This design was run with modified .lib files in place of the original ASAP7 PDK's. Gate delays, capacitances and power were changed (see the excerpt below), so these are not the results of the original ASAP7. The PDK's .lef, .gds and wire RC files are unchanged.

### src/rtl/lock_controller_if.sv
// Signal bundle between lock_controller, the keypad front-end and the detector.
// master is the controller side; slave is the keypad/detector environment.
interface lock_controller_if;
   logic       btn_zero;
   logic       btn_one;
   logic       lock_req;
   logic       det_unlock;
   logic       det_zero;
   logic       det_one;
   logic       det_reset;
   logic       unlocked;
   logic       locked_out;
   logic       attempt_active;
   logic [3:0] fail_count;

   modport master (
      input  btn_zero, btn_one, lock_req, det_unlock,
      output det_zero, det_one, det_reset, unlocked, locked_out, attempt_active, fail_count
   );

   modport slave (
      output btn_zero, btn_one, lock_req, det_unlock,
      input  det_zero, det_one, det_reset, unlocked, locked_out, attempt_active, fail_count
   );
endinterface

### src/rtl/lock_controller.sv
// Attempt sequencer for the combination-lock detector: symbol pulses, judging, lockout, relock.
// Define LOCK_CTRL_AUTO_RELOCK_EN to relock automatically after OPEN_CYCLES open cycles.
module lock_controller #(
   parameter int unsigned DIGITS         = 6,
   parameter int unsigned MAX_FAILS      = 3,
   parameter int unsigned LOCKOUT_CYCLES = 1000,
   parameter int unsigned ENTRY_TIMEOUT  = 500,
   parameter int unsigned OPEN_CYCLES    = 2000,
   parameter int unsigned CW             = 16
) (
   input  logic              clk,
   input  logic              reset_n,
   lock_controller_if.master bus
);
   localparam int unsigned NW = $clog2(DIGITS + 1);

   if ((ENTRY_TIMEOUT >> CW) != 0 || (LOCKOUT_CYCLES >> CW) != 0 || (OPEN_CYCLES >> CW) != 0 ||
       MAX_FAILS == 0 || MAX_FAILS > 15) begin : g_bad_params
      $error("lock_controller: parameter out of range");
   end

   typedef enum logic [2:0] {
      StIdle, StEntry, StCheck, StFail, StLockout, StOpen, StClear
   } state_e;

   state_e          state_q, state_d;
   logic [NW-1:0]   digits_q, digits_d;
   logic [CW-1:0]   timer_q, timer_d;
   logic [3:0]      fails_q, fails_d;
   logic            prev_zero_q, prev_one_q;
   logic            det_zero_q, det_zero_d;
   logic            det_one_q, det_one_d;
   logic            det_reset_q, unlocked_q, locked_out_q, active_q;
   logic            rise_zero, rise_one, symbol;

   assign rise_zero = bus.btn_zero & ~prev_zero_q;
   assign rise_one  = bus.btn_one & ~prev_one_q;
   assign symbol    = rise_zero ^ rise_one;

   always_comb begin
      state_d    = state_q;
      digits_d   = digits_q;
      timer_d    = timer_q + CW'(1);
      fails_d    = fails_q;
      det_zero_d = 1'b0;
      det_one_d  = 1'b0;
      unique case (state_q)
         StIdle: begin
            if (symbol) begin
               det_zero_d = rise_zero;
               det_one_d  = rise_one;
               digits_d   = NW'(1);
               timer_d    = '0;
               state_d    = StEntry;
            end
         end
         StEntry: begin
            // Hold one cycle after the last pulse so the detector has absorbed it before CHECK.
            if (digits_q == NW'(DIGITS)) begin
               state_d = StCheck;
            end else if (symbol) begin
               det_zero_d = rise_zero;
               det_one_d  = rise_one;
               digits_d   = digits_q + NW'(1);
               timer_d    = '0;
            end else if (timer_q == CW'(ENTRY_TIMEOUT)) begin
               state_d = StClear;
            end
         end
         StCheck: begin
            if (bus.det_unlock) begin
               fails_d = '0;
               timer_d = '0;
               state_d = StOpen;
            end else begin
               state_d = StFail;
            end
         end
         StFail: begin
            fails_d = fails_q + 4'd1;
            if (fails_d == 4'(MAX_FAILS)) begin
               timer_d = '0;
               state_d = StLockout;
            end else begin
               state_d = StClear;
            end
         end
         StLockout: begin
            if (timer_q == CW'(LOCKOUT_CYCLES - 1)) begin
               fails_d = '0;
               state_d = StClear;
            end
         end
         StOpen: begin
`ifdef LOCK_CTRL_AUTO_RELOCK_EN
            if (bus.lock_req || timer_q == CW'(OPEN_CYCLES - 1)) state_d = StClear;
`else
            if (bus.lock_req) state_d = StClear;
`endif
         end
         StClear: begin
            digits_d = '0;
            state_d  = StIdle;
         end
         default: state_d = StIdle;
      endcase
   end

   always_ff @(posedge clk or negedge reset_n) begin
      if (!reset_n) begin
         state_q      <= StIdle;
         digits_q     <= '0;
         timer_q      <= '0;
         fails_q      <= '0;
         prev_zero_q  <= 1'b0;
         prev_one_q   <= 1'b0;
         det_zero_q   <= 1'b0;
         det_one_q    <= 1'b0;
         det_reset_q  <= 1'b1;
         unlocked_q   <= 1'b0;
         locked_out_q <= 1'b0;
         active_q     <= 1'b0;
      end else begin
         state_q      <= state_d;
         digits_q     <= digits_d;
         timer_q      <= timer_d;
         fails_q      <= fails_d;
         prev_zero_q  <= bus.btn_zero;
         prev_one_q   <= bus.btn_one;
         det_zero_q   <= det_zero_d;
         det_one_q    <= det_one_d;
         det_reset_q  <= (state_d == StClear);
         unlocked_q   <= (state_d == StOpen);
         locked_out_q <= (state_d == StLockout);
         active_q     <= (state_d == StEntry) || (state_d == StCheck);
      end
   end

   assign bus.det_zero       = det_zero_q;
   assign bus.det_one        = det_one_q;
   assign bus.det_reset      = det_reset_q;
   assign bus.unlocked       = unlocked_q;
   assign bus.locked_out     = locked_out_q;
   assign bus.attempt_active = active_q;
   assign bus.fail_count     = fails_q;
endmodule

### src/flat_wrapper.sv
// flat-port wrapper written by rule: the top's interface ports become plain ports
module lock_controller_flat 
#(
   parameter int unsigned DIGITS         = 6,
   parameter int unsigned MAX_FAILS      = 3,
   parameter int unsigned LOCKOUT_CYCLES = 1000,
   parameter int unsigned ENTRY_TIMEOUT  = 500,
   parameter int unsigned OPEN_CYCLES    = 2000,
   parameter int unsigned CW             = 16
)
  (clk, reset_n, bus_btn_zero, bus_btn_one, bus_lock_req, bus_det_unlock, bus_det_zero, bus_det_one, bus_det_reset, bus_unlocked, bus_locked_out, bus_attempt_active, bus_fail_count);
  lock_controller_if bus_i ();
  input  logic clk;
  input  logic reset_n;
  input wire logic [$bits(bus_i.btn_zero)-1:0] bus_btn_zero;
  input wire logic [$bits(bus_i.btn_one)-1:0] bus_btn_one;
  input wire logic [$bits(bus_i.lock_req)-1:0] bus_lock_req;
  input wire logic [$bits(bus_i.det_unlock)-1:0] bus_det_unlock;
  output wire logic [$bits(bus_i.det_zero)-1:0] bus_det_zero;
  output wire logic [$bits(bus_i.det_one)-1:0] bus_det_one;
  output wire logic [$bits(bus_i.det_reset)-1:0] bus_det_reset;
  output wire logic [$bits(bus_i.unlocked)-1:0] bus_unlocked;
  output wire logic [$bits(bus_i.locked_out)-1:0] bus_locked_out;
  output wire logic [$bits(bus_i.attempt_active)-1:0] bus_attempt_active;
  output wire logic [$bits(bus_i.fail_count)-1:0] bus_fail_count;
  assign bus_i.btn_zero = bus_btn_zero;
  assign bus_i.btn_one = bus_btn_one;
  assign bus_i.lock_req = bus_lock_req;
  assign bus_i.det_unlock = bus_det_unlock;
  assign bus_det_zero = bus_i.det_zero;
  assign bus_det_one = bus_i.det_one;
  assign bus_det_reset = bus_i.det_reset;
  assign bus_unlocked = bus_i.unlocked;
  assign bus_locked_out = bus_i.locked_out;
  assign bus_attempt_active = bus_i.attempt_active;
  assign bus_fail_count = bus_i.fail_count;
  lock_controller #(.DIGITS(DIGITS), .MAX_FAILS(MAX_FAILS), .LOCKOUT_CYCLES(LOCKOUT_CYCLES), .ENTRY_TIMEOUT(ENTRY_TIMEOUT), .OPEN_CYCLES(OPEN_CYCLES), .CW(CW)) u_core (.clk(clk), .reset_n(reset_n), .bus(bus_i));
endmodule
### config.mk
export PLATFORM = asap7
export DESIGN_NAME = lock_controller_flat
export DESIGN_NICKNAME = d
export VERILOG_FILES = /design/src/rtl/lock_controller_if.sv /design/src/rtl/lock_controller.sv /design/src/flat_wrapper.sv
export SDC_FILE = /design/constraint.sdc
export NUM_CORES = 1
export LEC_CHECK = 0
export BUFFER_PORTS_ARGS = -buffer_cell BUFx2_ASAP7_75t_R
export CAP_MARGIN = 30
export CORE_MARGIN = 2
export CORE_UTILIZATION = 30
export CORNER = TC
export DETAILED_ROUTE_END_ITERATION = 12
export GPL_ROUTABILITY_DRIVEN = 0
export HOLD_SLACK_MARGIN = 3.0
export PLACE_DENSITY = 0.58
export SYNTH_ARGS = -nofsm -noshare
export SYNTH_HDL_FRONTEND = slang
export SYNTH_SLANG_ARGS = --single-unit
export TC_NLDM_LIB_FILES = /design/modified/asap7sc7p5t_AO_RVT_TT_nldm_211120.lib /design/modified/asap7sc7p5t_INVBUF_RVT_TT_nldm_220122.lib /design/modified/asap7sc7p5t_OA_RVT_TT_nldm_211120.lib /design/modified/asap7sc7p5t_SIMPLE_RVT_TT_nldm_211120.lib /design/modified/asap7sc7p5t_SEQ_RVT_TT_nldm_220123.lib
### constraint.sdc
# times in ps, capacitances in fF
create_clock -name clk -period 300 [get_ports clk]
set_input_delay 60 -clock clk [delete_from_list [all_inputs] [get_ports clk]]
set_output_delay 60 -clock clk [all_outputs]
set_load 3 [all_outputs]
### asap7_excerpts/config.mk
# Some lines of asap7/config.mk
# The design's config.mk overrides what is set with ?=.
export DONT_USE_CELLS          = *x1p*_ASAP7* *xp*_ASAP7*
export DONT_USE_CELLS          += SDF* ICG*
export IO_PLACER_H             ?= M4
export IO_PLACER_V             ?= M5
export PLACE_DENSITY ?= 0.60
export MIN_ROUTING_LAYER       ?= M2
export MIN_CLK_ROUTING_LAYER   ?= M4
export MAX_ROUTING_LAYER       ?= M7
### asap7_excerpts/tech.lef
# Some lines of asap7/lef/asap7_tech_1x_201209.lef
LAYER M1
  TYPE ROUTING ;
  DIRECTION VERTICAL ;
  PITCH 0.036 ;
  WIDTH 0.018 ;
END M1
LAYER M2
  TYPE ROUTING ;
  DIRECTION HORIZONTAL ;
  WIDTH 0.018 ;
  PITCH 0.045 0.036 ;
END M2
LAYER M3
  TYPE ROUTING ;
  DIRECTION VERTICAL ;
  PITCH 0.036 ;
  WIDTH 0.018 ;
END M3
LAYER M4
  TYPE ROUTING ;
  DIRECTION HORIZONTAL ;
  PITCH 0.048 ;
  WIDTH 0.024 ;
END M4
LAYER M5
  TYPE ROUTING ;
  DIRECTION VERTICAL ;
  PITCH 0.048 ;
  WIDTH 0.024 ;
END M5
LAYER M6
  TYPE ROUTING ;
  DIRECTION HORIZONTAL ;
  PITCH 0.064 ;
  WIDTH 0.032 ;
END M6
LAYER M7
  TYPE ROUTING ;
  DIRECTION VERTICAL ;
  PITCH 0.064 ;
  WIDTH 0.032 ;
  TYPE ROUTING ;
  DIRECTION VERTICAL ;
END M7
# Some lines of asap7/lef/asap7sc7p5t_28_R_1x_220121a.lef
SITE asap7sc7p5t
  CLASS CORE ;
  SIZE 0.054 BY 0.270 ;
END asap7sc7p5t
### asap7_excerpts/setRC.tcl
# Some lines of asap7/setRC.tcl
# kohm/um and fF/um, for estimates until the routed wires are extracted.
set_layer_rc -layer M2 -resistance 4.62311E-02 -capacitance 1.84542E-01
set_layer_rc -layer M3 -resistance 3.63251E-02 -capacitance 1.53955E-01
set_layer_rc -layer M4 -resistance 2.03083E-02 -capacitance 1.89434E-01
set_layer_rc -layer M5 -resistance 1.93005E-02 -capacitance 1.71593E-01
set_layer_rc -layer M6 -resistance 1.18619E-02 -capacitance 1.76146E-01
set_layer_rc -layer M7 -resistance 1.25311E-02 -capacitance 1.47030E-01
set_wire_rc -signal -resistance 3.23151E-02 -capacitance 1.73323E-01
set_wire_rc -clock -resistance 5.13971E-02 -capacitance 1.44549E-01
### asap7_excerpts/modified/cells.lib
/* modified .lib: these are not the original PDK's values */
/* An excerpt, not the whole library; the values are the modified ones that the flow read. Cells:
   for some kinds of gate, the type with the most instances after synthesis (run 1). Some cells of
   the worst setup path after synthesis (run 1) are included. Some of that path's arcs have their
   delay table, with only the index points near the path's slews and loads. Where several tables fit
   an arc's edges, the slowest sets its delay; tables that set no delay on this path are left out.
   Further tables are examples, with their first few index points only. Units and nominal
   conditions, the same in each file, are given once. Other cells, attributes and tables are
   omitted. */
/* /design/modified/asap7sc7p5t_AO_RVT_TT_nldm_211120.lib (modified) */
library (asap7sc7p5t_AO_RVT_TT_nldm_211120) {
  delay_model : table_lookup;
  capacitive_load_unit (1,ff);
  leakage_power_unit : "1pW";
  time_unit : "1ps";
  voltage_unit : "1V";
  nom_voltage : 0.7;
  lu_table_template (delay_template_7x7_x1) {
    variable_1 : input_net_transition;
    variable_2 : total_output_net_capacitance;
  }
  cell (AOI21x1_ASAP7_75t_R) {
    area : 0.11664;
    leakage_power () {
      value : 78.7146;
    }
    pin (Y) {
      direction : output;
      function : "(!A1 * !B) + (!A2 * !B)";
      timing () {
        related_pin : "A1";
        timing_sense : negative_unate;
        timing_type : combinational;
        cell_rise (delay_template_7x7_x1) {
          index_1 ("5, 10");
          index_2 ("0.36, 0.72, 1.44");
          values ( \
            "5.83903, 6.93101, 9.02921", \
            "6.7303, 7.81192, 9.92268" \
          );
        }
      }
    }
    pin (A1) {
      direction : input;
      capacitance : 1.1459;
      rise_capacitance : 1.13179;
      fall_capacitance : 1.1459;
    }
    pin (A2) {
      direction : input;
      capacitance : 0.992188;
      rise_capacitance : 0.992188;
      fall_capacitance : 0.991339;
    }
    pin (B) {
      direction : input;
      capacitance : 1.1684;
      rise_capacitance : 1.1684;
      fall_capacitance : 1.16637;
    }
  }
}
/* /design/modified/asap7sc7p5t_INVBUF_RVT_TT_nldm_220122.lib (modified) */
library (asap7sc7p5t_INVBUF_RVT_TT_nldm_211120) {
  lu_table_template (delay_template_7x7_x1) {
    variable_1 : input_net_transition;
    variable_2 : total_output_net_capacitance;
  }
  cell (BUFx3_ASAP7_75t_R) {
    area : 0.08748;
    pin (Y) {
      direction : output;
      function : "A";
      timing () {
        related_pin : "A";
        timing_sense : positive_unate;
        timing_type : combinational;
        cell_fall (delay_template_7x7_x1) {
          index_1 ("5, 10, 20");
          index_2 ("2.88, 5.76");
          values ( \
            "22.4514, 26.9242", \
            "24.474, 28.9451", \
            "28.8413, 33.2876" \
          );
        }
      }
    }
    pin (A) {
      direction : input;
      capacitance : 0.843651;
      rise_capacitance : 0.843651;
      fall_capacitance : 0.843618;
    }
  }
  cell (BUFx6f_ASAP7_75t_R) {
    area : 0.1458;
    leakage_power () {
      value : 184.172;
    }
    pin (Y) {
      direction : output;
      function : "A";
    }
    pin (A) {
      direction : input;
      capacitance : 1.61185;
      rise_capacitance : 1.61026;
      fall_capacitance : 1.61185;
    }
  }
  cell (INVx1_ASAP7_75t_R) {
    area : 0.04374;
    leakage_power () {
      value : 26.091;
    }
    pin (Y) {
      direction : output;
      function : "!A";
      timing () {
        related_pin : "A";
        timing_sense : negative_unate;
        timing_type : combinational;
        cell_rise (delay_template_7x7_x1) {
          index_1 ("5, 10, 20");
          index_2 ("0.72, 1.44");
          values ( \
            "6.56179, 9.34919", \
            "8.26439, 11.0351", \
            "11.0135, 14.5052" \
          );
        }
      }
    }
    pin (A) {
      direction : input;
      capacitance : 0.613729;
      rise_capacitance : 0.613729;
      fall_capacitance : 0.613451;
    }
  }
}
/* /design/modified/asap7sc7p5t_OA_RVT_TT_nldm_211120.lib (modified) */
library (asap7sc7p5t_OA_RVT_TT_nldm_211120) {
  lu_table_template (delay_template_7x7_x1) {
    variable_1 : input_net_transition;
    variable_2 : total_output_net_capacitance;
  }
  cell (OA21x2_ASAP7_75t_R) {
    area : 0.10206;
    leakage_power () {
      value : 110.25;
    }
    pin (Y) {
      direction : output;
      function : "(A1 * B) + (A2 * B)";
      timing () {
        related_pin : "A1";
        timing_sense : positive_unate;
        timing_type : combinational;
        cell_rise (delay_template_7x7_x1) {
          index_1 ("5, 10, 20");
          index_2 ("1.44, 2.88");
          values ( \
            "23.5591, 27.6782", \
            "25.2578, 29.3741", \
            "28.9551, 33.009" \
          );
        }
      }
    }
    pin (A1) {
      direction : input;
      capacitance : 0.63234;
      rise_capacitance : 0.623745;
      fall_capacitance : 0.63234;
    }
    pin (A2) {
      direction : input;
      capacitance : 0.666776;
      rise_capacitance : 0.665673;
      fall_capacitance : 0.666776;
    }
    pin (B) {
      direction : input;
      capacitance : 0.652826;
      rise_capacitance : 0.652826;
      fall_capacitance : 0.644227;
    }
  }
}
/* /design/modified/asap7sc7p5t_SIMPLE_RVT_TT_nldm_211120.lib (modified) */
library (asap7sc7p5t_SIMPLE_RVT_TT_nldm_211120) {
  lu_table_template (delay_template_7x7_x1) {
    variable_1 : input_net_transition;
    variable_2 : total_output_net_capacitance;
  }
  power_lut_template (power_template_7x7_x1) {
    variable_1 : input_transition_time;
    variable_2 : total_output_net_capacitance;
  }
  cell (AND2x4_ASAP7_75t_R) {
    area : 0.1458;
    pin (Y) {
      direction : output;
      function : "(A * B)";
      timing () {
        related_pin : "B";
        timing_sense : positive_unate;
        timing_type : combinational;
        cell_rise (delay_template_7x7_x1) {
          index_1 ("10, 20, 40");
          index_2 ("2.88, 5.76, 11.52");
          values ( \
            "18.5646, 21.8584, 27.6373", \
            "21.5069, 24.7923, 30.5703", \
            "26.0108, 29.3785, 35.2491" \
          );
        }
      }
    }
    pin (A) {
      direction : input;
      capacitance : 1.10465;
      rise_capacitance : 1.10465;
      fall_capacitance : 1.08015;
    }
    pin (B) {
      direction : input;
      capacitance : 1.06533;
      rise_capacitance : 1.06429;
      fall_capacitance : 1.06533;
    }
  }
  cell (AND3x1_ASAP7_75t_R) {
    area : 0.08748;
    leakage_power () {
      value : 45.342;
    }
    pin (Y) {
      direction : output;
      function : "(A * B * C)";
    }
    pin (A) {
      direction : input;
      capacitance : 0.636935;
      rise_capacitance : 0.63623;
      fall_capacitance : 0.636935;
    }
    pin (B) {
      direction : input;
      capacitance : 0.597256;
      rise_capacitance : 0.597256;
      fall_capacitance : 0.584389;
    }
    pin (C) {
      direction : input;
      capacitance : 0.596473;
      rise_capacitance : 0.596473;
      fall_capacitance : 0.582419;
    }
  }
  cell (NAND2x1_ASAP7_75t_R) {
    area : 0.08748;
    leakage_power () {
      value : 61.1278;
    }
    pin (Y) {
      direction : output;
      function : "(!A) + (!B)";
      timing () {
        related_pin : "A";
        timing_sense : negative_unate;
        timing_type : combinational;
        cell_rise (delay_template_7x7_x1) {
          index_1 ("5, 10");
          index_2 ("0.72, 1.44");
          values ( \
            "10.4809, 13.4747", \
            "12.2134, 15.3055" \
          );
        }
      }
      internal_power () {
        related_pin : "B";
        rise_power (power_template_7x7_x1) {
          index_1 ("5, 10");
          index_2 ("0.72, 1.44");
          values ( \
            "0.230735, 0.239914", \
            "0.221658, 0.228849" \
          );
        }
      }
    }
    pin (A) {
      direction : input;
      capacitance : 1.42586;
      rise_capacitance : 1.42586;
      fall_capacitance : 1.37372;
    }
    pin (B) {
      direction : input;
      capacitance : 1.42608;
      rise_capacitance : 1.42393;
      fall_capacitance : 1.42608;
    }
  }
  cell (NOR3x1_ASAP7_75t_R) {
    area : 0.16038;
    leakage_power () {
      value : 71.2014;
    }
    pin (Y) {
      direction : output;
      function : "(!A * !B * !C)";
      timing () {
        related_pin : "A";
        timing_sense : negative_unate;
        timing_type : combinational;
        cell_rise (delay_template_7x7_x1) {
          index_1 ("5, 10, 20");
          index_2 ("0.72, 1.44");
          values ( \
            "8.33865, 11.0575", \
            "9.56419, 12.3584", \
            "11.7453, 14.9587" \
          );
        }
      }
    }
    pin (A) {
      direction : input;
      capacitance : 1.71059;
      rise_capacitance : 1.71059;
      fall_capacitance : 1.70659;
    }
    pin (B) {
      direction : input;
      capacitance : 1.66167;
      rise_capacitance : 1.59506;
      fall_capacitance : 1.66167;
    }
    pin (C) {
      direction : input;
      capacitance : 1.60576;
      rise_capacitance : 1.53212;
      fall_capacitance : 1.60576;
    }
  }
  cell (OR3x1_ASAP7_75t_R) {
    area : 0.08748;
    leakage_power () {
      value : 50.3811;
    }
    pin (Y) {
      direction : output;
      function : "(A) + (B) + (C)";
      internal_power () {
        related_pin : "C";
        rise_power (power_template_7x7_x1) {
          index_1 ("5, 10, 20");
          index_2 ("0.72, 1.44");
          values ( \
            "0.190299, 0.198261", \
            "0.183282, 0.191097", \
            "0.17598, 0.182089" \
          );
        }
      }
    }
    pin (A) {
      direction : input;
      capacitance : 0.63883;
      rise_capacitance : 0.63883;
      fall_capacitance : 0.636565;
    }
    pin (B) {
      direction : input;
      capacitance : 0.597307;
      rise_capacitance : 0.585082;
      fall_capacitance : 0.597307;
    }
    pin (C) {
      direction : input;
      capacitance : 0.597616;
      rise_capacitance : 0.584251;
      fall_capacitance : 0.597616;
    }
  }
  cell (OR4x1_ASAP7_75t_R) {
    area : 0.10206;
    pin (Y) {
      direction : output;
      function : "(A) + (B) + (C) + (D)";
      timing () {
        related_pin : "A";
        timing_sense : positive_unate;
        timing_type : combinational;
        cell_fall (delay_template_7x7_x1) {
          index_1 ("40, 80");
          index_2 ("0.72, 1.44, 2.88");
          values ( \
            "42.2315, 46.4433, 53.2375", \
            "51.3165, 55.6447, 62.8958" \
          );
        }
      }
      timing () {
        related_pin : "C";
        timing_sense : positive_unate;
        timing_type : combinational;
        cell_fall (delay_template_7x7_x1) {
          index_1 ("10, 20, 40");
          index_2 ("2.88, 5.76");
          values ( \
            "49.6076, 61.0837", \
            "51.7072, 63.1942", \
            "55.6951, 67.1591" \
          );
        }
      }
      timing () {
        related_pin : "D";
        timing_sense : positive_unate;
        timing_type : combinational;
        cell_fall (delay_template_7x7_x1) {
          index_1 ("10, 20, 40");
          index_2 ("1.44, 2.88");
          values ( \
            "43.4125, 50.2743", \
            "45.3732, 52.2343", \
            "48.9095, 55.7359" \
          );
        }
      }
    }
    pin (A) {
      direction : input;
      capacitance : 0.643869;
      rise_capacitance : 0.643869;
      fall_capacitance : 0.639898;
    }
    pin (B) {
      direction : input;
      capacitance : 0.596003;
      rise_capacitance : 0.58436;
      fall_capacitance : 0.596003;
    }
    pin (C) {
      direction : input;
      capacitance : 0.591599;
      rise_capacitance : 0.579991;
      fall_capacitance : 0.591599;
    }
    pin (D) {
      direction : input;
      capacitance : 0.612611;
      rise_capacitance : 0.599175;
      fall_capacitance : 0.612611;
    }
  }
  cell (TIEHIx1_ASAP7_75t_R) {
    area : 0.04374;
    leakage_power () {
      value : 0.47349;
    }
    pin (H) {
      direction : output;
      function : "1";
    }
  }
  cell (XOR2x2_ASAP7_75t_R) {
    area : 0.16038;
    leakage_power () {
      value : 148.363;
    }
    pin (Y) {
      direction : output;
      function : "(A * !B) + (!A * B)";
      timing () {
        related_pin : "B";
        timing_sense : negative_unate;
        timing_type : combinational;
        when : "A";
        cell_rise (delay_template_7x7_x1) {
          index_1 ("20, 40");
          index_2 ("1.44, 2.88");
          values ( \
            "40.7586, 44.8519", \
            "47.105, 51.2693" \
          );
        }
      }
    }
    pin (A) {
      direction : input;
      capacitance : 1.05896;
      rise_capacitance : 0.965019;
      fall_capacitance : 1.05896;
    }
    pin (B) {
      direction : input;
      capacitance : 1.11784;
      rise_capacitance : 1.11784;
      fall_capacitance : 1.10899;
    }
  }
}
/* /design/modified/asap7sc7p5t_SEQ_RVT_TT_nldm_220123.lib (modified) */
library (asap7sc7p5t_SEQ_RVT_TT_nldm_220123) {
  lu_table_template (delay_template_7x7) {
    variable_1 : input_net_transition;
    variable_2 : total_output_net_capacitance;
  }
  power_lut_template (passive_power_template_7x1) {
    variable_1 : input_transition_time;
  }
  cell (DFFASRHQNx1_ASAP7_75t_R) {
    area : 0.37908;
    leakage_power () {
      value : 210.645;
    }
    pin (QN) {
      direction : output;
      function : "IQN";
      timing () {
        related_pin : "CLK";
        timing_sense : non_unate;
        timing_type : rising_edge;
        cell_fall (delay_template_7x7) {
          index_1 ("5, 10");
          index_2 ("5.76, 11.52");
          values ( \
            "69.355, 87.9436", \
            "70.8421, 89.4348" \
          );
        }
      }
    }
    pin (CLK) {
      direction : input;
      capacitance : 0.578624;
      rise_capacitance : 0.578624;
      fall_capacitance : 0.57637;
      internal_power () {
        when : "(!D * !RESETN * !SETN * !QN)";
        rise_power (passive_power_template_7x1) {
          index_1 ("5, 10, 20");
          values ( \
            "0.283035, 0.279954, 0.274782" \
          );
        }
      }
    }
    pin (D) {
      direction : input;
      capacitance : 0.702099;
      rise_capacitance : 0.702099;
      fall_capacitance : 0.698444;
    }
    pin (RESETN) {
      direction : input;
      capacitance : 0.924737;
      rise_capacitance : 0.924737;
      fall_capacitance : 0.921655;
    }
    pin (SETN) {
      direction : input;
      capacitance : 1.34931;
      rise_capacitance : 1.34655;
      fall_capacitance : 1.34931;
    }
    ff (IQN,IQNN) {
      clear : "!SETN";
      clocked_on : "CLK";
      next_state : "!D";
      preset : "!RESETN";
    }
  }
}
The following results are with the modified .lib, not the original.
# == Word-level counts from Yosys, hierarchy flattened ==
# Cells that the tools add are included.
# op_classes
n_addsub,3
multipliers,0
n_div,0
n_lt_le_gt_ge,0
n_eq_ne,20
n_shift,0
mux,27
n_bitwise,5
reduce_logical,6
# op_table
cell,n
$mux W16,4
$pmux W16 S4,1
$mux W3,10
$eq A3 B3 Y1 const B,7
$pmux W3 S6,1
$add A16 B1 Y16 const B,1
$eq A16 B10 Y1 const B,1
$eq A16 B9 Y1 const B,1
$pmux W4 S3,1
$eq A3 B2 Y1 const B,3
$pmux W3 S3,1
$mux W4,2
$eq A3 B1 Y1 const B,2
$ne A2 B1 Y1 const B,3
$reduce_bool A3 Y1,2
$add A4 B1 Y4 const B,1
$eq A4 B2 Y1 const B,1
$mux W1,4
$ne A2 B2 Y1 const B,2
$pmux W1 S2,2
$reduce_and A4 Y1,1
$add A3 B1 Y3 const B,1
$logic_not A3 Y1,1
$reduce_and A3 Y1,1
other kinds (5),7
# word_totals
regBits,34
latchBits,0
ramBits,0
romBits,0
out_inout_bits,10
memories,0

# == Longest topological paths before layout ==
# Gate-level depths: netlist (run 1).
# depth
ltp_word,8
depth_mapped,7
mapped_depth_nobuf,6

# == Worst setup path before layout (run 1) ==
# No wires, ideal clock.
# synth_timing
path_type,reg2reg
from,register u_core.timer_q[0]
to,register u_core.timer_q[15]
t_arrival_ps,307.3
path_slack_ps,-23.2
stages_incl_launch_ff,7
path_buffers,1
synth_period_minus_slack_ps,323.2
path_cell_list,DFFASRHQNx1 > OR4x1 > BUFx3 > OR4x1 > OR4x1 > XOR2x2 > AND2x4
# synth_via
elab_chain_cells,4
elab_cells_between_ends,6
# synth_lines
item,line,rtl
from (decl),lock_controller.sv:28,"logic [CW-1:0] timer_q, timer_d;"
from (signal assigned),lock_controller.sv:126,timer_q <= timer_d;
$add A16 B1 Y16 (*),lock_controller.sv:43,timer_d = timer_q + CW'(1);
$mux W16,"lock_controller.sv:49, lock_controller.sv:61",
$mux W16,lock_controller.sv:59,if (digits_q == NW'(DIGITS)) begin
$pmux W16 S4 (*),lock_controller.sv:47,unique case (state_q)
named net u_core.timer_d[15],lock_controller.sv:28,
# The timed path passes the listed nets; every way through them passes the cells marked *.
# A chain may end at the register's enable or synchronous reset.

# == Worst setup path in the final report (run 1) ==
# layout_timing
from,register u_core.timer_q[5]
to,"register u_core.unlocked_q, in the netlist u_core.bus.unlocked"
# layout_via
elab_chain_cells,6
elab_cells_between_ends,8
# layout_lines
item,line,rtl
$eq A16 B9 Y1,lock_controller.sv:66,end else if (timer_q == CW'(ENTRY_TIMEOUT)) begin
$mux W3,lock_controller.sv:66,
$mux W3,lock_controller.sv:61,end else if (symbol) begin
$mux W3,lock_controller.sv:59,
$pmux W3 S6 (*),lock_controller.sv:47,
named net u_core.state_d[2],lock_controller.sv:26,"state_e state_q, state_d;"
$eq A3 B3 Y1 (*),lock_controller.sv:133,unlocked_q <= (state_d == StOpen);
to (signal assigned),lock_controller.sv:133,
to (decl),lock_controller.sv:33,"logic det_reset_q, unlocked_q, locked_out_q, active_q;"
# Marked as above.

# == The excerpt's cells in the synthesized netlist (run 1) ==
# synth_cells_by_type
cell_type,n,area_um2
DFFASRHQNx1,34,12.889
INVx1,24,1.050
NAND2x1,19,1.662
OR3x1,13,1.137
OA21x2,9,0.919
OR4x1,9,0.919
AND3x1,9,0.787
AOI21x1,5,0.583
NOR3x1,3,0.481
XOR2x2,3,0.481
BUFx6f,3,0.437
BUFx3,2,0.175
AND2x4,1,0.146
TIEHIx1,1,0.044
other types (18),53,6.124
total,188,27.833

# == Slew, load and delay along the worst setup path after synthesis (run 1) ==
# No wires, ideal clock.
# synth_launch
path_type,reg2reg
launch_clock_arrival_ps,0.0
# synth_path_arcs
cell_type,arc,edges,input_transition_ps,load_cap_fF,arc_delay_ps
DFFASRHQNx1,CLK to QN,rise to fall,0.0,6.08,68.9
OR4x1,A to Y,fall to fall,50.2,0.84,45.3
BUFx3,A to Y,fall to fall,16.1,5.52,31.2
OR4x1,C to Y,fall to fall,20.2,3.78,55.3
OR4x1,D to Y,fall to fall,36.0,1.73,49.6
XOR2x2,B to Y,fall to rise,22.1,1.06,40.4
AND2x4,B to Y,rise to rise,12.0,0.70,16.7
# synth_path_end
t_arrival_ps,307.3
required_ps,284.1
path_slack_ps,-23.2

The following results are with the modified .lib, not the original.
==> results of run 1 <==
per-layer routing:
metal	global-route usage, %	part of all wire, %
M3	7.13	51
M7	0	0
M6	0	0
M4	1.26	5.6
M2	7.81	41
M5	0.732	1.7
cell usage after synthesis (all sizes together):
| library cell | n |
|---|---|
| AOI21 | 5 |
| XOR2 | 3 |
| NOR2 | 3 |
| AOI211 | 1 |
| AND2 | 5 |
| AND4 | 5 |
| NOR3 | 3 |
| OAI21 | 5 |
| AO21 | 4 |
| BUF | 6 |
| OR5 | 6 |
| DFFASRHQN | 34 |
| XNOR2 | 1 |
| OA211 | 3 |
| TIEHI | 1 |
| AO31 | 1 |
| OR4 | 9 |
| OR3 | 13 |
| AND3 | 18 |
| NAND2 | 21 |
| OA31 | 1 |
| OA21 | 9 |
| OR2 | 6 |
| INV | 25 |
registers in the layout (all words and copies together), names as in the netlist:
| signal | count |
|---|---|
| u_core.bus.det_reset | 1 |
| u_core.prev_one_q | 1 |
| u_core.bus.locked_out | 1 |
| u_core.digits_q | 3 |
| u_core.state_q | 3 |
| u_core.timer_q | 16 |
| u_core.bus.det_zero | 1 |
| u_core.bus.attempt_active | 1 |
| u_core.bus.unlocked | 1 |
| u_core.bus.fail_count | 4 |
| u_core.prev_zero_q | 1 |
| u_core.bus.det_one | 1 |
through the flow:
| step | setup TNS [ps] | instances |
|---|---|---|
| 2_1_floorplan | -22.8 | 221 |
| 3_3_place_gp | 0 | 327 |
| 3_5_place_dp | 0 | 327 |
| 4_1_cts | 0 | 338 |
| 5_1_grt | -4.20 | 340 |
| 6_report | 0 | 340 |
cell type report:
| type | instances | area [sq um] | area share, % |
|---|---|---|---|
| clock inverter | 2 | 0.117 | 0.331 |
| inverter | 25 | 1.14 | 3.22 |
| clock buffer | 6 | 0.539 | 1.53 |
| sequential | 34 | 12.9 | 36.5 |
| tap | 70 | 2.04 | 5.79 |
| timing repair buffer | 46 | 3.83 | 10.9 |
| multi-input combinational | 123 | 13.2 | 37.5 |
| tie | 34 | 1.49 | 4.21 |
what timing repair did:
item                                   in CTS  in global routing
pin swaps                                   1                 11
endpoints found under the hold margin       2                  0
setup endpoints to repair                  13                  8
gates cloned                                1                  0
setup buffers                               0                  2
resized for setup                           2                  0
hold buffers                                2                  0
final timing paths:
| check | from | end | slack, ps | depth (start not counted) |
|---|---|---|---|---|
| max | u_core.timer_q[5] | u_core.bus.unlocked | 6 | 6 |
| min in group asynchronous | reset_n | u_core.timer_q[15] | 17 | 1 |
| min | bus_btn_one | u_core.prev_one_q | 14 | 2 |
| max in group asynchronous | reset_n | u_core.bus.fail_count[3] | 187 | 2 |
| max reg2reg | u_core.timer_q[5] | u_core.bus.unlocked | 6 | 6 |
| min reg2reg | u_core.bus.fail_count[1] | u_core.bus.fail_count[1] | 52 | 1 |
worst max-delay path, delay by kind of cell, from the launching register on:
family                 cells  cell delay (ps)
AO/OA/AOI/OAI              1               34
buffers and inverters      1               11
flip-flops                 1               62
AND/OR/NAND/NOR            4              173
power groups by stage:
stage	Sequential (mW)	Combinational [mW]	Clock [mW]
floorplan	0.189	0.274	0
global placement	0.190	0.351	0
detailed placement	0.190	0.354	0
CTS	0.187	0.362	0.0942
global route	0.189	0.379	0.0979
finish	0.186	0.364	0.0926
logic make-up (layout without fill, tap and decap cells):
logic type | Yosys count | in the layout
DFF | 34 | 34
and+or+nand+nor | 89 | 90
other | 1 | 34
buffers and inverters | 31 | 79
AOI/OAI and AO/OA | 29 | 29
xor gates and xnor gates | 4 | 4
cells in the final DEF, fill, tap and decap left out, drive strengths merged, types with 6 or more instances in the layout:
master	synthesis	layout
BUF	6	52
DFFASRHQN	34	34
TIEHI	1	34
INV	25	27
NAND2	21	22
AND3	18	18
OR3	13	13
OR4	9	9
OA21	9	9
OR5	6	6
OR2	6	6
==> flow_metrics.env, run 1 <==
export IMPL_firstDrtPassIters=2
export IMPL_critical_path_required_ps=355
export IMPL_wirelength_m2_um=213
export IMPL_m3RoutedLength_um=262
export IMPL_yosysWarningCount=1
export IMPL_core_area_sq_um=90.3
export IMPL_crit_chain="OR4x1, OR5x1, OR3x1, OA21x2, INVx3, AND3x2"
export IMPL_io_buffers=15
export IMPL_detailedPlace_worstSlack_ps=0.952
export IMPL_ctsLongestPathBuffers=2
export IMPL_holdCritPathClass="in2reg"
export IMPL_grt_start_max_net_pins=22
export IMPL_endpoint_kind="flop"
export IMPL_count_of_maximum_capacitance_violations=0
export IMPL_power_leakage_nw=14.5
export IMPL_holdWs_ps=13.7
export IMPL_postRouteWirelength_um=515
export IMPL_post_synth_top_area_fraction_pct=46.3
export IMPL_layout_area_overhead_vs_synth_pct=26.8
export IMPL_route_vias_total=1963
export IMPL_finalSetupViolCount=0
export IMPL_ys_seq_elements=34
export IMPL_cts_max_level=2
export IMPL_criticalPathCategory="reg2reg"
export IMPL_p_int_mw=0.369
export IMPL_die_y_extent_um=13.6
export IMPL_power_density_nw_per_um2=18200
export IMPL_cp_slowest_cell="DFFASRHQNx1_ASAP7_75t_R"
export IMPL_timing_clock_skew_ps=7.24
export IMPL_global_route_wire_length_before_repair_um=844
export IMPL_result_of_the_run="finished, final reports clean"
export IMPL_final_critical_path_setup_slack_ps=6.42
export IMPL_cts_num_sinks=34
export IMPL_clk_root_buffer_cell="BUFx2_ASAP7_75t_R"
export IMPL_ir_drop_v=0.00503
export IMPL_cts_buffers=5
export IMPL_critical_path_startpoint_type="flop"
export IMPL_grt_pass1_vias=1857
export IMPL_fillerInstances=484
export IMPL_clock_power_share_pct=14.4
export IMPL_relative_max_transition_margin_pct=54.2
export IMPL_power_net_switching_mw=0.274
export IMPL_power_total_mw=0.643
export IMPL_seq_area_frac_synth_pct=46.3
export IMPL_postLayoutCoreUtil_pct=39.1
export IMPL_dp_hpwl_um=397
export IMPL_num_nets_final=275
export IMPL_detail_route_iter0_violations=68
export IMPL_synth_adder_area_share_pct=0
export IMPL_wl_per_cell_um=1.51
export IMPL_maxClockFrequency_ghz=3.41
export IMPL_cp_data_arrival_time_ps=349
export IMPL_clkSlewWorstSetupHoldPaths_ps=44
export IMPL_switching_share_pct=42.6
export IMPL_share_of_the_synthesized_area_in_compound_gates_ao_oa_aoi_oai_pct=12.3
export IMPL_drv_slew=0
export IMPL_worstPathMaxFanout=5
export IMPL_hold_violations=0
export IMPL_synthesized_area_fraction_occupied_by_xor_and_xnor_cells_pct=2.30
export IMPL_finish_instance_area_sq_um=35.3
export IMPL_dieArea_sq_um=186
export IMPL_synth_distinct_cells=32
export IMPL_syn_area_sq_um=27.8
export IMPL_yosys_area_top_type="DFFASRHQNx1_ASAP7_75t_R"
export IMPL_final_period_minus_worst_setup_slack_ps=294
export IMPL_fp_dieW_um=13.6
export IMPL_synthesized_instance_count=188
export IMPL_groute_usage_overall_pct=3.49
export IMPL_io_pins=16
export IMPL_insertion_delay_ps=69
export IMPL_fp_row_count=35
export IMPL_cpPeakStageDelay_ps=62
export IMPL_postPlaceCellArea_sq_um=34.1
export IMPL_postSynthAreaPerCell_sq_um=0.148
export IMPL_power_sequential_fraction_pct=29.0
export IMPL_tritoncts="done"
export IMPL_starting_utilization_of_the_core_area_pct=30.8
export IMPL_synth_simple_area_share_pct=32.5
export IMPL_min_period_over_period_pct=97.9
export IMPL_viasPerCell=5.77
export IMPL_grt_setup_unrepaired="true"
export IMPL_worst_pin_slew_ps=147
export IMPL_detailroute_wirelength_m4_um=29
export IMPL_remaining_global_route_overflow=0
export IMPL_antenna_diode_count=0
export IMPL_synth_comb_area_leader="simple AND/OR/NAND/NOR gates"
export IMPL_post_route_cells_drive_above_1_share_pct=36.7
export IMPL_post_route_drc=0
export IMPL_synth_top_cells_by_area="DFFASRHQNx1_ASAP7_75t_R (46%), NAND2x1_ASAP7_75t_R (6.0%), OR3x1_ASAP7_75t_R (4.1%)"
export IMPL_comb_power_share_pct=56.6
export IMPL_ant_nets=0
Power figures use the tool's default switching activity.
==> run 2: changes to the inputs <==
--- a/config.mk
+++ b/config.mk
@@ -7,6 +7,7 @@
 export LEC_CHECK = 0
 export BUFFER_PORTS_ARGS = -buffer_cell BUFx2_ASAP7_75t_R
 export CAP_MARGIN = 30
+export CORE_ASPECT_RATIO = 0.5
 export CORE_MARGIN = 2
 export CORE_UTILIZATION = 30
 export CORNER = TC
The following results are with the modified .lib, not the original.
==> run 2 against run 1 <==
Die area up 2.5%. Non-clock buffer count down 1. Critical path depth down 1. Core utilization up 0.20 points. Sequential cell count unchanged. Final cell count down 7.1%. First-iteration DRC count down 60%. Register-to-register slack about the same. Cell area down 2.3%. Clock-buffer cell count down 1. Wire length down 3.5%. Sequential share of layout area up 0.85 points. Critical path type unchanged. Largest cell class unchanged.
==> flow_metrics.env, run 2 (same netlist as run 1, synthesis figures left out) <==
export IMPL_criticalPathCategory="reg2reg"
export IMPL_largest_register="u_core.timer_q"
export IMPL_ir_drop_v=0.00435
export IMPL_route_vias_total=1965
export IMPL_viasPerCell=6.22
export IMPL_hold_violations=0
export IMPL_ctsLongestPathBuffers=2
export IMPL_cp_most_frequent_cell="NAND2x2_ASAP7_75t_R"
export IMPL_remaining_global_route_overflow=0
export IMPL_fillerInstances=424
export IMPL_r2r_start="u_core.state_q[1]"
export IMPL_starting_utilization_of_the_core_area_pct=31.7
export IMPL_finish_instance_area_sq_um=34.5
export IMPL_io_pins=16
export IMPL_fp_dieW_um=17.6
export IMPL_holdCritPathClass="in2reg"
export IMPL_timing_clock_skew_ps=4.79
export IMPL_grt_start_max_net_pins=24
export IMPL_detailedPlace_worstSlack_ps=0.502
export IMPL_groute_usage_overall_pct=3.32
export IMPL_count_of_maximum_capacitance_violations=0
export IMPL_global_route_wire_length_before_repair_um=825
export IMPL_min_period_over_period_pct=98.1
export IMPL_cp_data_arrival_time_ps=348
export IMPL_hold_depth=2
export IMPL_clkSlewWorstSetupHoldPaths_ps=27
export IMPL_largest_register_ffs=16
export IMPL_layout_area_overhead_vs_synth_pct=23.9
export IMPL_insertion_delay_ps=69
export IMPL_postPlaceCellArea_sq_um=33.3
export IMPL_result_of_the_run="finished, final reports clean"
export IMPL_timing_hold_worst_start="bus_btn_one"
export IMPL_cts_max_level=2
export IMPL_grt_setup_unrepaired="false"
export IMPL_postRouteWirelength_um=497
export IMPL_worstPathMaxFanout=8
export IMPL_power_leakage_nw=14.3
export IMPL_finalSetupViolCount=0
export IMPL_critical_path_required_ps=353
export IMPL_leading_cell_types_in_the_layout_fill_and_taps_excluded="DFFASRHQNx1_ASAP7_75t_R (34), TIEHIx1_ASAP7_75t_R (34), BUFx3_ASAP7_75t_R (26), INVx1_ASAP7_75t_R (25), NAND2x1_ASAP7_75t_R (19)"
export IMPL_wl_per_cell_um=1.57
export IMPL_setup_reg_to_reg_worst_slack_ps=6
export IMPL_maxClockFrequency_ghz=3.40
export IMPL_io_buffers=15
export IMPL_clk_root_buffer_cell="BUFx4_ASAP7_75t_R"
export IMPL_fp_row_count=24
export IMPL_final_critical_path_setup_slack_ps=5.76
export IMPL_worst_pin_slew_ps=78.0
export IMPL_cpPeakStageDelay_ps=77
export IMPL_antenna_diode_count=0
export IMPL_ant_nets=0
export IMPL_dp_hpwl_um=383
export IMPL_cts_num_sinks=34
export IMPL_dieArea_sq_um=191
export IMPL_detail_route_iter0_violations=27
export IMPL_crit_chain="NAND2x2, OR5x1, OA211x2, NAND2x2, AND3x2"
export IMPL_firstDrtPassIters=3
export IMPL_power_density_nw_per_um2=18400
export IMPL_tritoncts="done"
export IMPL_die_y_extent_um=10.8
export IMPL_grt_pass1_vias=1799
export IMPL_core_area_sq_um=87.8
export IMPL_num_nets_final=274
export IMPL_cts_buffers=5
export IMPL_post_route_drc=0
export IMPL_cp_slowest_cell="DFFASRHQNx1_ASAP7_75t_R"
export IMPL_critical_path_startpoint_type="flop"
export IMPL_drv_slew=0
export IMPL_worst_r2r_path_depth=5
export IMPL_post_route_cells_drive_above_1_share_pct=35.8
export IMPL_hold_path_end="u_core.prev_one_q"
export IMPL_relative_max_transition_margin_pct=75.6
export IMPL_r2r_end="u_core.timer_q[11]"
export IMPL_final_period_minus_worst_setup_slack_ps=294
export IMPL_endpoint_kind="flop"
==> run 2: cell types whose count changed in the layout (fill, tap and decap cells not counted), sizes merged <==
cell	delta
BUF	-2
==> run 2: worst max path at each step <==
stage,endpoint,start,slack (ps),cells after the start
final,u_core.timer_q[11],u_core.state_q[1],6,5
after global routing,u_core.timer_q[11],u_core.state_q[1],0.1,5
after CTS,u_core.timer_q[11],u_core.state_q[2],-0.9,5
after detailed placement,u_core.timer_q[11],u_core.state_q[1],0.5,5
after global placement,u_core.timer_q[12],u_core.state_q[1],0.7,5
after floorplan,u_core.timer_q[15],u_core.timer_q[0],-23,6
==> run 2: per-layer routing <==
metal	global-route usage [%]	wire (um)	share of wire [%]	up-vias
M5	1.23	17	3.4	0
M6	0	0	0	0
M4	0.892	30	6.0	15
M2	7.47	210	42	1112
M7	0	0	0	-
M3	6.50	238	48	66
M1	-	-	-	772
==> run 2: timing repair <==
item,CTS,global route
setup buffers,0,2
setup endpoints to repair,4,16
pin swaps,5,1
hold buffers,3,0
gates resized for setup,1,1
cloned,0,1
hold endpoints to repair,8,0
==> run 2: cell type report <==
| cell class | count | area, sq um | share of cell area [%] |
|---|---|---|---|
| well taps | 48 | 1.40 | 4.06 |
| multi-input cells | 123 | 13.2 | 38.4 |
| clock buffers | 5 | 0.510 | 1.48 |
| tie cells | 34 | 1.49 | 4.31 |
| repair buffers | 45 | 3.73 | 10.8 |
| clock inverters | 2 | 0.0875 | 0.254 |
| inverters | 25 | 1.14 | 3.30 |
| flip-flops and latches | 34 | 12.9 | 37.4 |
==> run 2: per-stage QoR <==
stage	utilization, %	setup TNS [ps]	hold slack [ps]	total power [mW]	cells
after global placement	37.9	0	53.6	0.535	303
final	39.3	0	17.2	0.634	316
after CTS	38.9	-0.887	16.4	0.629	313
after global routing	39.3	0	14.9	0.660	316
after floorplan	-	-22.8	37.1	0.463	221
after detailed placement	37.9	0	54.7	0.538	303
==> run 2: critical path, delay by kind of cell (launching register included) <==
kind               cells  cell delay, ps
and+or+nand+nor        4             135
DFF                    1              77
AOI/OAI and AO/OA      1              63
==> run 2: where the power goes <==
group / internal, mW / total (mW) / switching (mW)
combinational: 0.175 / 0.358 / 0.183
sequential: 0.154 / 0.186 / 0.0329
clock: 0.0404 / 0.0898 / 0.0494
==> run 3: changes to the inputs <==
--- a/config.mk
+++ b/config.mk
@@ -13,6 +13,7 @@
 export CORNER = TC
 export DETAILED_ROUTE_END_ITERATION = 12
 export GPL_ROUTABILITY_DRIVEN = 0
+export GPL_TIMING_DRIVEN = 0
 export HOLD_SLACK_MARGIN = 3.0
 export PLACE_DENSITY = 0.58
 export SYNTH_ARGS = -nofsm -noshare
==> constraint.sdc (replaced) <==
# times in ps, capacitances in fF
create_clock -name clk -period 260 [get_ports clk]
set_input_delay 39 -clock clk [delete_from_list [all_inputs] [get_ports clk]]
set_output_delay 39 -clock clk [all_outputs]
set_load 3 [all_outputs]
The following results are with the modified .lib, not the original.
==> run 3 against run 2 <==
Wire length increased by 5.0%. Critical endpoint unchanged. The flow now finishes with violations (setup timing). Highest routed layer unchanged. Sequential cell count unchanged. Core utilization grew 1.9 points.
==> flow_metrics.env, run 3 (same netlist as run 1, synthesis figures left out) <==
export IMPL_result_of_the_run="complete, but fails checks"
export IMPL_failed_checks="setup timing"
export IMPL_ant_nets=0
export IMPL_postRouteWirelength_um=522
export IMPL_ctsLongestPathBuffers=2
export IMPL_critical_path_required_ps=316
export IMPL_drv_slew=0
export IMPL_dp_hpwl_um=354
export IMPL_min_period_over_period_pct=115
export IMPL_hold_violations=0
export IMPL_final_period_minus_worst_setup_slack_ps=300
export IMPL_grt_start_max_net_pins=35
export IMPL_fp_row_count=24
export IMPL_dieArea_sq_um=191
export IMPL_path_delay_family="simple AND/OR/NAND/NOR gates"
export IMPL_cpPeakStageDelay_ps=56
export IMPL_post_route_drc=0
export IMPL_worstPathMaxFanout=5
export IMPL_io_pins=16
export IMPL_starting_utilization_of_the_core_area_pct=31.7
export IMPL_wl_per_cell_um=1.60
export IMPL_critical_path_startpoint_type="flop"
export IMPL_core_area_sq_um=87.8
export IMPL_largest_register="u_core.timer_q"
export IMPL_die_y_extent_um=10.8
export IMPL_maxClockFrequency_ghz=3.34
export IMPL_cts_num_sinks=34
export IMPL_power_leakage_nw=15.6
export IMPL_timing_clock_skew_ps=4.81
export IMPL_clkSlewWorstSetupHoldPaths_ps=29
export IMPL_cp_slowest_cell="OA211x2_ASAP7_75t_R"
export IMPL_grt_setup_unrepaired="true"
export IMPL_global_route_wire_length_before_repair_um=833
export IMPL_clk_root_buffer_cell="BUFx4_ASAP7_75t_R"
export IMPL_cts_buffers=5
export IMPL_tritoncts="done"
export IMPL_r2r_end="u_core.timer_q[11]"
export IMPL_cp_buffers_inverters=3
export IMPL_relative_max_transition_margin_pct=32.9
export IMPL_leading_cell_types_in_the_layout_fill_and_taps_excluded="DFFASRHQNx1_ASAP7_75t_R (34), TIEHIx1_ASAP7_75t_R (34), BUFx3_ASAP7_75t_R (27), INVx1_ASAP7_75t_R (22)"
export IMPL_antenna_diode_count=0
export IMPL_groute_usage_overall_pct=3.30
export IMPL_cp_data_arrival_time_ps=356
export IMPL_finalSetupViolCount=26
export IMPL_largest_register_ffs=16
export IMPL_endpoint_kind="flop"
export IMPL_layout_area_overhead_vs_synth_pct=30.0
export IMPL_timing_hold_worst_start="bus_btn_one"
export IMPL_worst_r2r_path_depth=7
export IMPL_power_density_nw_per_um2=23700
export IMPL_holdCritPathClass="in2reg"
export IMPL_io_buffers=15
export IMPL_final_critical_path_setup_slack_ps=-39.7
export IMPL_cp_most_frequent_cell="BUFx6f_ASAP7_75t_R"
export IMPL_grt_pass1_vias=1825
export IMPL_firstDrtPassIters=4
export IMPL_criticalPathCategory="reg2reg"
export IMPL_post_route_cells_drive_above_1_share_pct=39.8
export IMPL_ir_drop_v=0.00607
export IMPL_fp_dieW_um=17.6
export IMPL_crit_chain="BUFx6f, INVx2, OR4x1, OA211x2, NAND2x2, BUFx6f, AND3x2"
export IMPL_remaining_global_route_overflow=0
export IMPL_cts_max_level=2
export IMPL_hold_depth=3
export IMPL_insertion_delay_ps=71
export IMPL_r2r_start="u_core.state_q[2]"
export IMPL_viasPerCell=6.19
export IMPL_postLayoutCoreUtil_pct=41.2
export IMPL_route_vias_total=2024
export IMPL_setup_reg_to_reg_worst_slack_ps=-40
export IMPL_count_of_maximum_capacitance_violations=0
export IMPL_hold_path_end="u_core.prev_one_q"
export IMPL_critPathLaunch="u_core.state_q[2]"
export IMPL_detailedPlace_worstSlack_ps=-74.1
export IMPL_holdWs_ps=16.2
export IMPL_num_nets_final=284
export IMPL_detail_route_iter0_violations=43
export IMPL_worst_pin_slew_ps=215
==> run 3: cell count changes in the layout (fill, tap and decap cells not counted), sizes merged <==
| cell | previous run | this run |
|---|---|---|
| BUF | 50 | 61 |
| NAND2 | 22 | 21 |
| INV | 27 | 28 |
==> run 3: routing by layer <==
layer | routed length, um | global-route usage [%] | up-vias
M6 | 0 | 0 | 0
M4 | 39 | 0.830 | 12
M5 | 14 | 1.03 | 0
M7 | 0 | 0 | -
M1 | - | - | 792
M2 | 202 | 7.08 | 1115
M3 | 265 | 6.96 | 105
==> run 3: power breakdown <==
group | internal, mW | switching, mW | leakage (nW) | total, mW
Combinational | 0.290 | 0.238 | 11.4 | 0.528
Clock | 0.0509 | 0.0661 | 0.399 | 0.117
Sequential | 0.177 | 0.0343 | 3.83 | 0.211
Total | 0.518 | 0.338 | 15.6 | 0.856
==> run 3: what timing repair did <==
item                                    in CTS  in global routing
hold buffers                                 4                  0
resized for setup                           10                  6
endpoints found under the setup margin      23                 27
pin swaps                                   14                 15
gates cloned                                 1                  0
setup buffers                               17                 15
endpoints found under the hold margin        2                  0
==> run 3: worst register-to-register path, stage by stage, from the launching register on <==
cell                     delay, ps
DFFASRHQNx1_ASAP7_75t_R         56
BUFx6f_ASAP7_75t_R              28
INVx2_ASAP7_75t_R               15
OR4x1_ASAP7_75t_R               46
OA211x2_ASAP7_75t_R             56
NAND2x2_ASAP7_75t_R             28
BUFx6f_ASAP7_75t_R              31
AND3x2_ASAP7_75t_R              26
==> run 3: layout make-up <==
type,count,area (sq um)
inverter,25,1.15
fill,404,51.6
timing repair buffer,51,4.48
clock buffer,5,0.510
tap,48,1.40
buffer,5,0.729
clock inverter,3,0.233
sequential,34,12.9
multi-input combinational,122,13.3
tie,34,1.49
==> run 3: how the worst max path moves through the flow <==
stage                               to  slack, ps  cells after the start
finish              u_core.timer_q[11]        -40                      7
global route         u_core.timer_q[8]        -45                      7
CTS                 u_core.timer_q[11]        -46                      7
detailed placement  u_core.timer_q[15]        -74                      6
global placement    u_core.timer_q[15]        -74                      6
floorplan           u_core.timer_q[15]        -63                      6
==> run 3: per-stage QoR <==
| stage | power [mW] | TNS (ps) | instance area, sq um | std cells |
|---|---|---|---|---|
| 3_5_place_dp | 0.590 | -786 | 31.8 | 284 |
| 3_3_place_gp | 0.586 | -780 | 31.8 | 284 |
| 6_report | 0.856 | -724 | 36.2 | 327 |
| 5_1_grt | 0.884 | -881 | 36.2 | 327 |
| 2_1_floorplan | 0.535 | -470 | 29.3 | 221 |
| 4_1_cts | 0.790 | -785 | 34.8 | 314 |
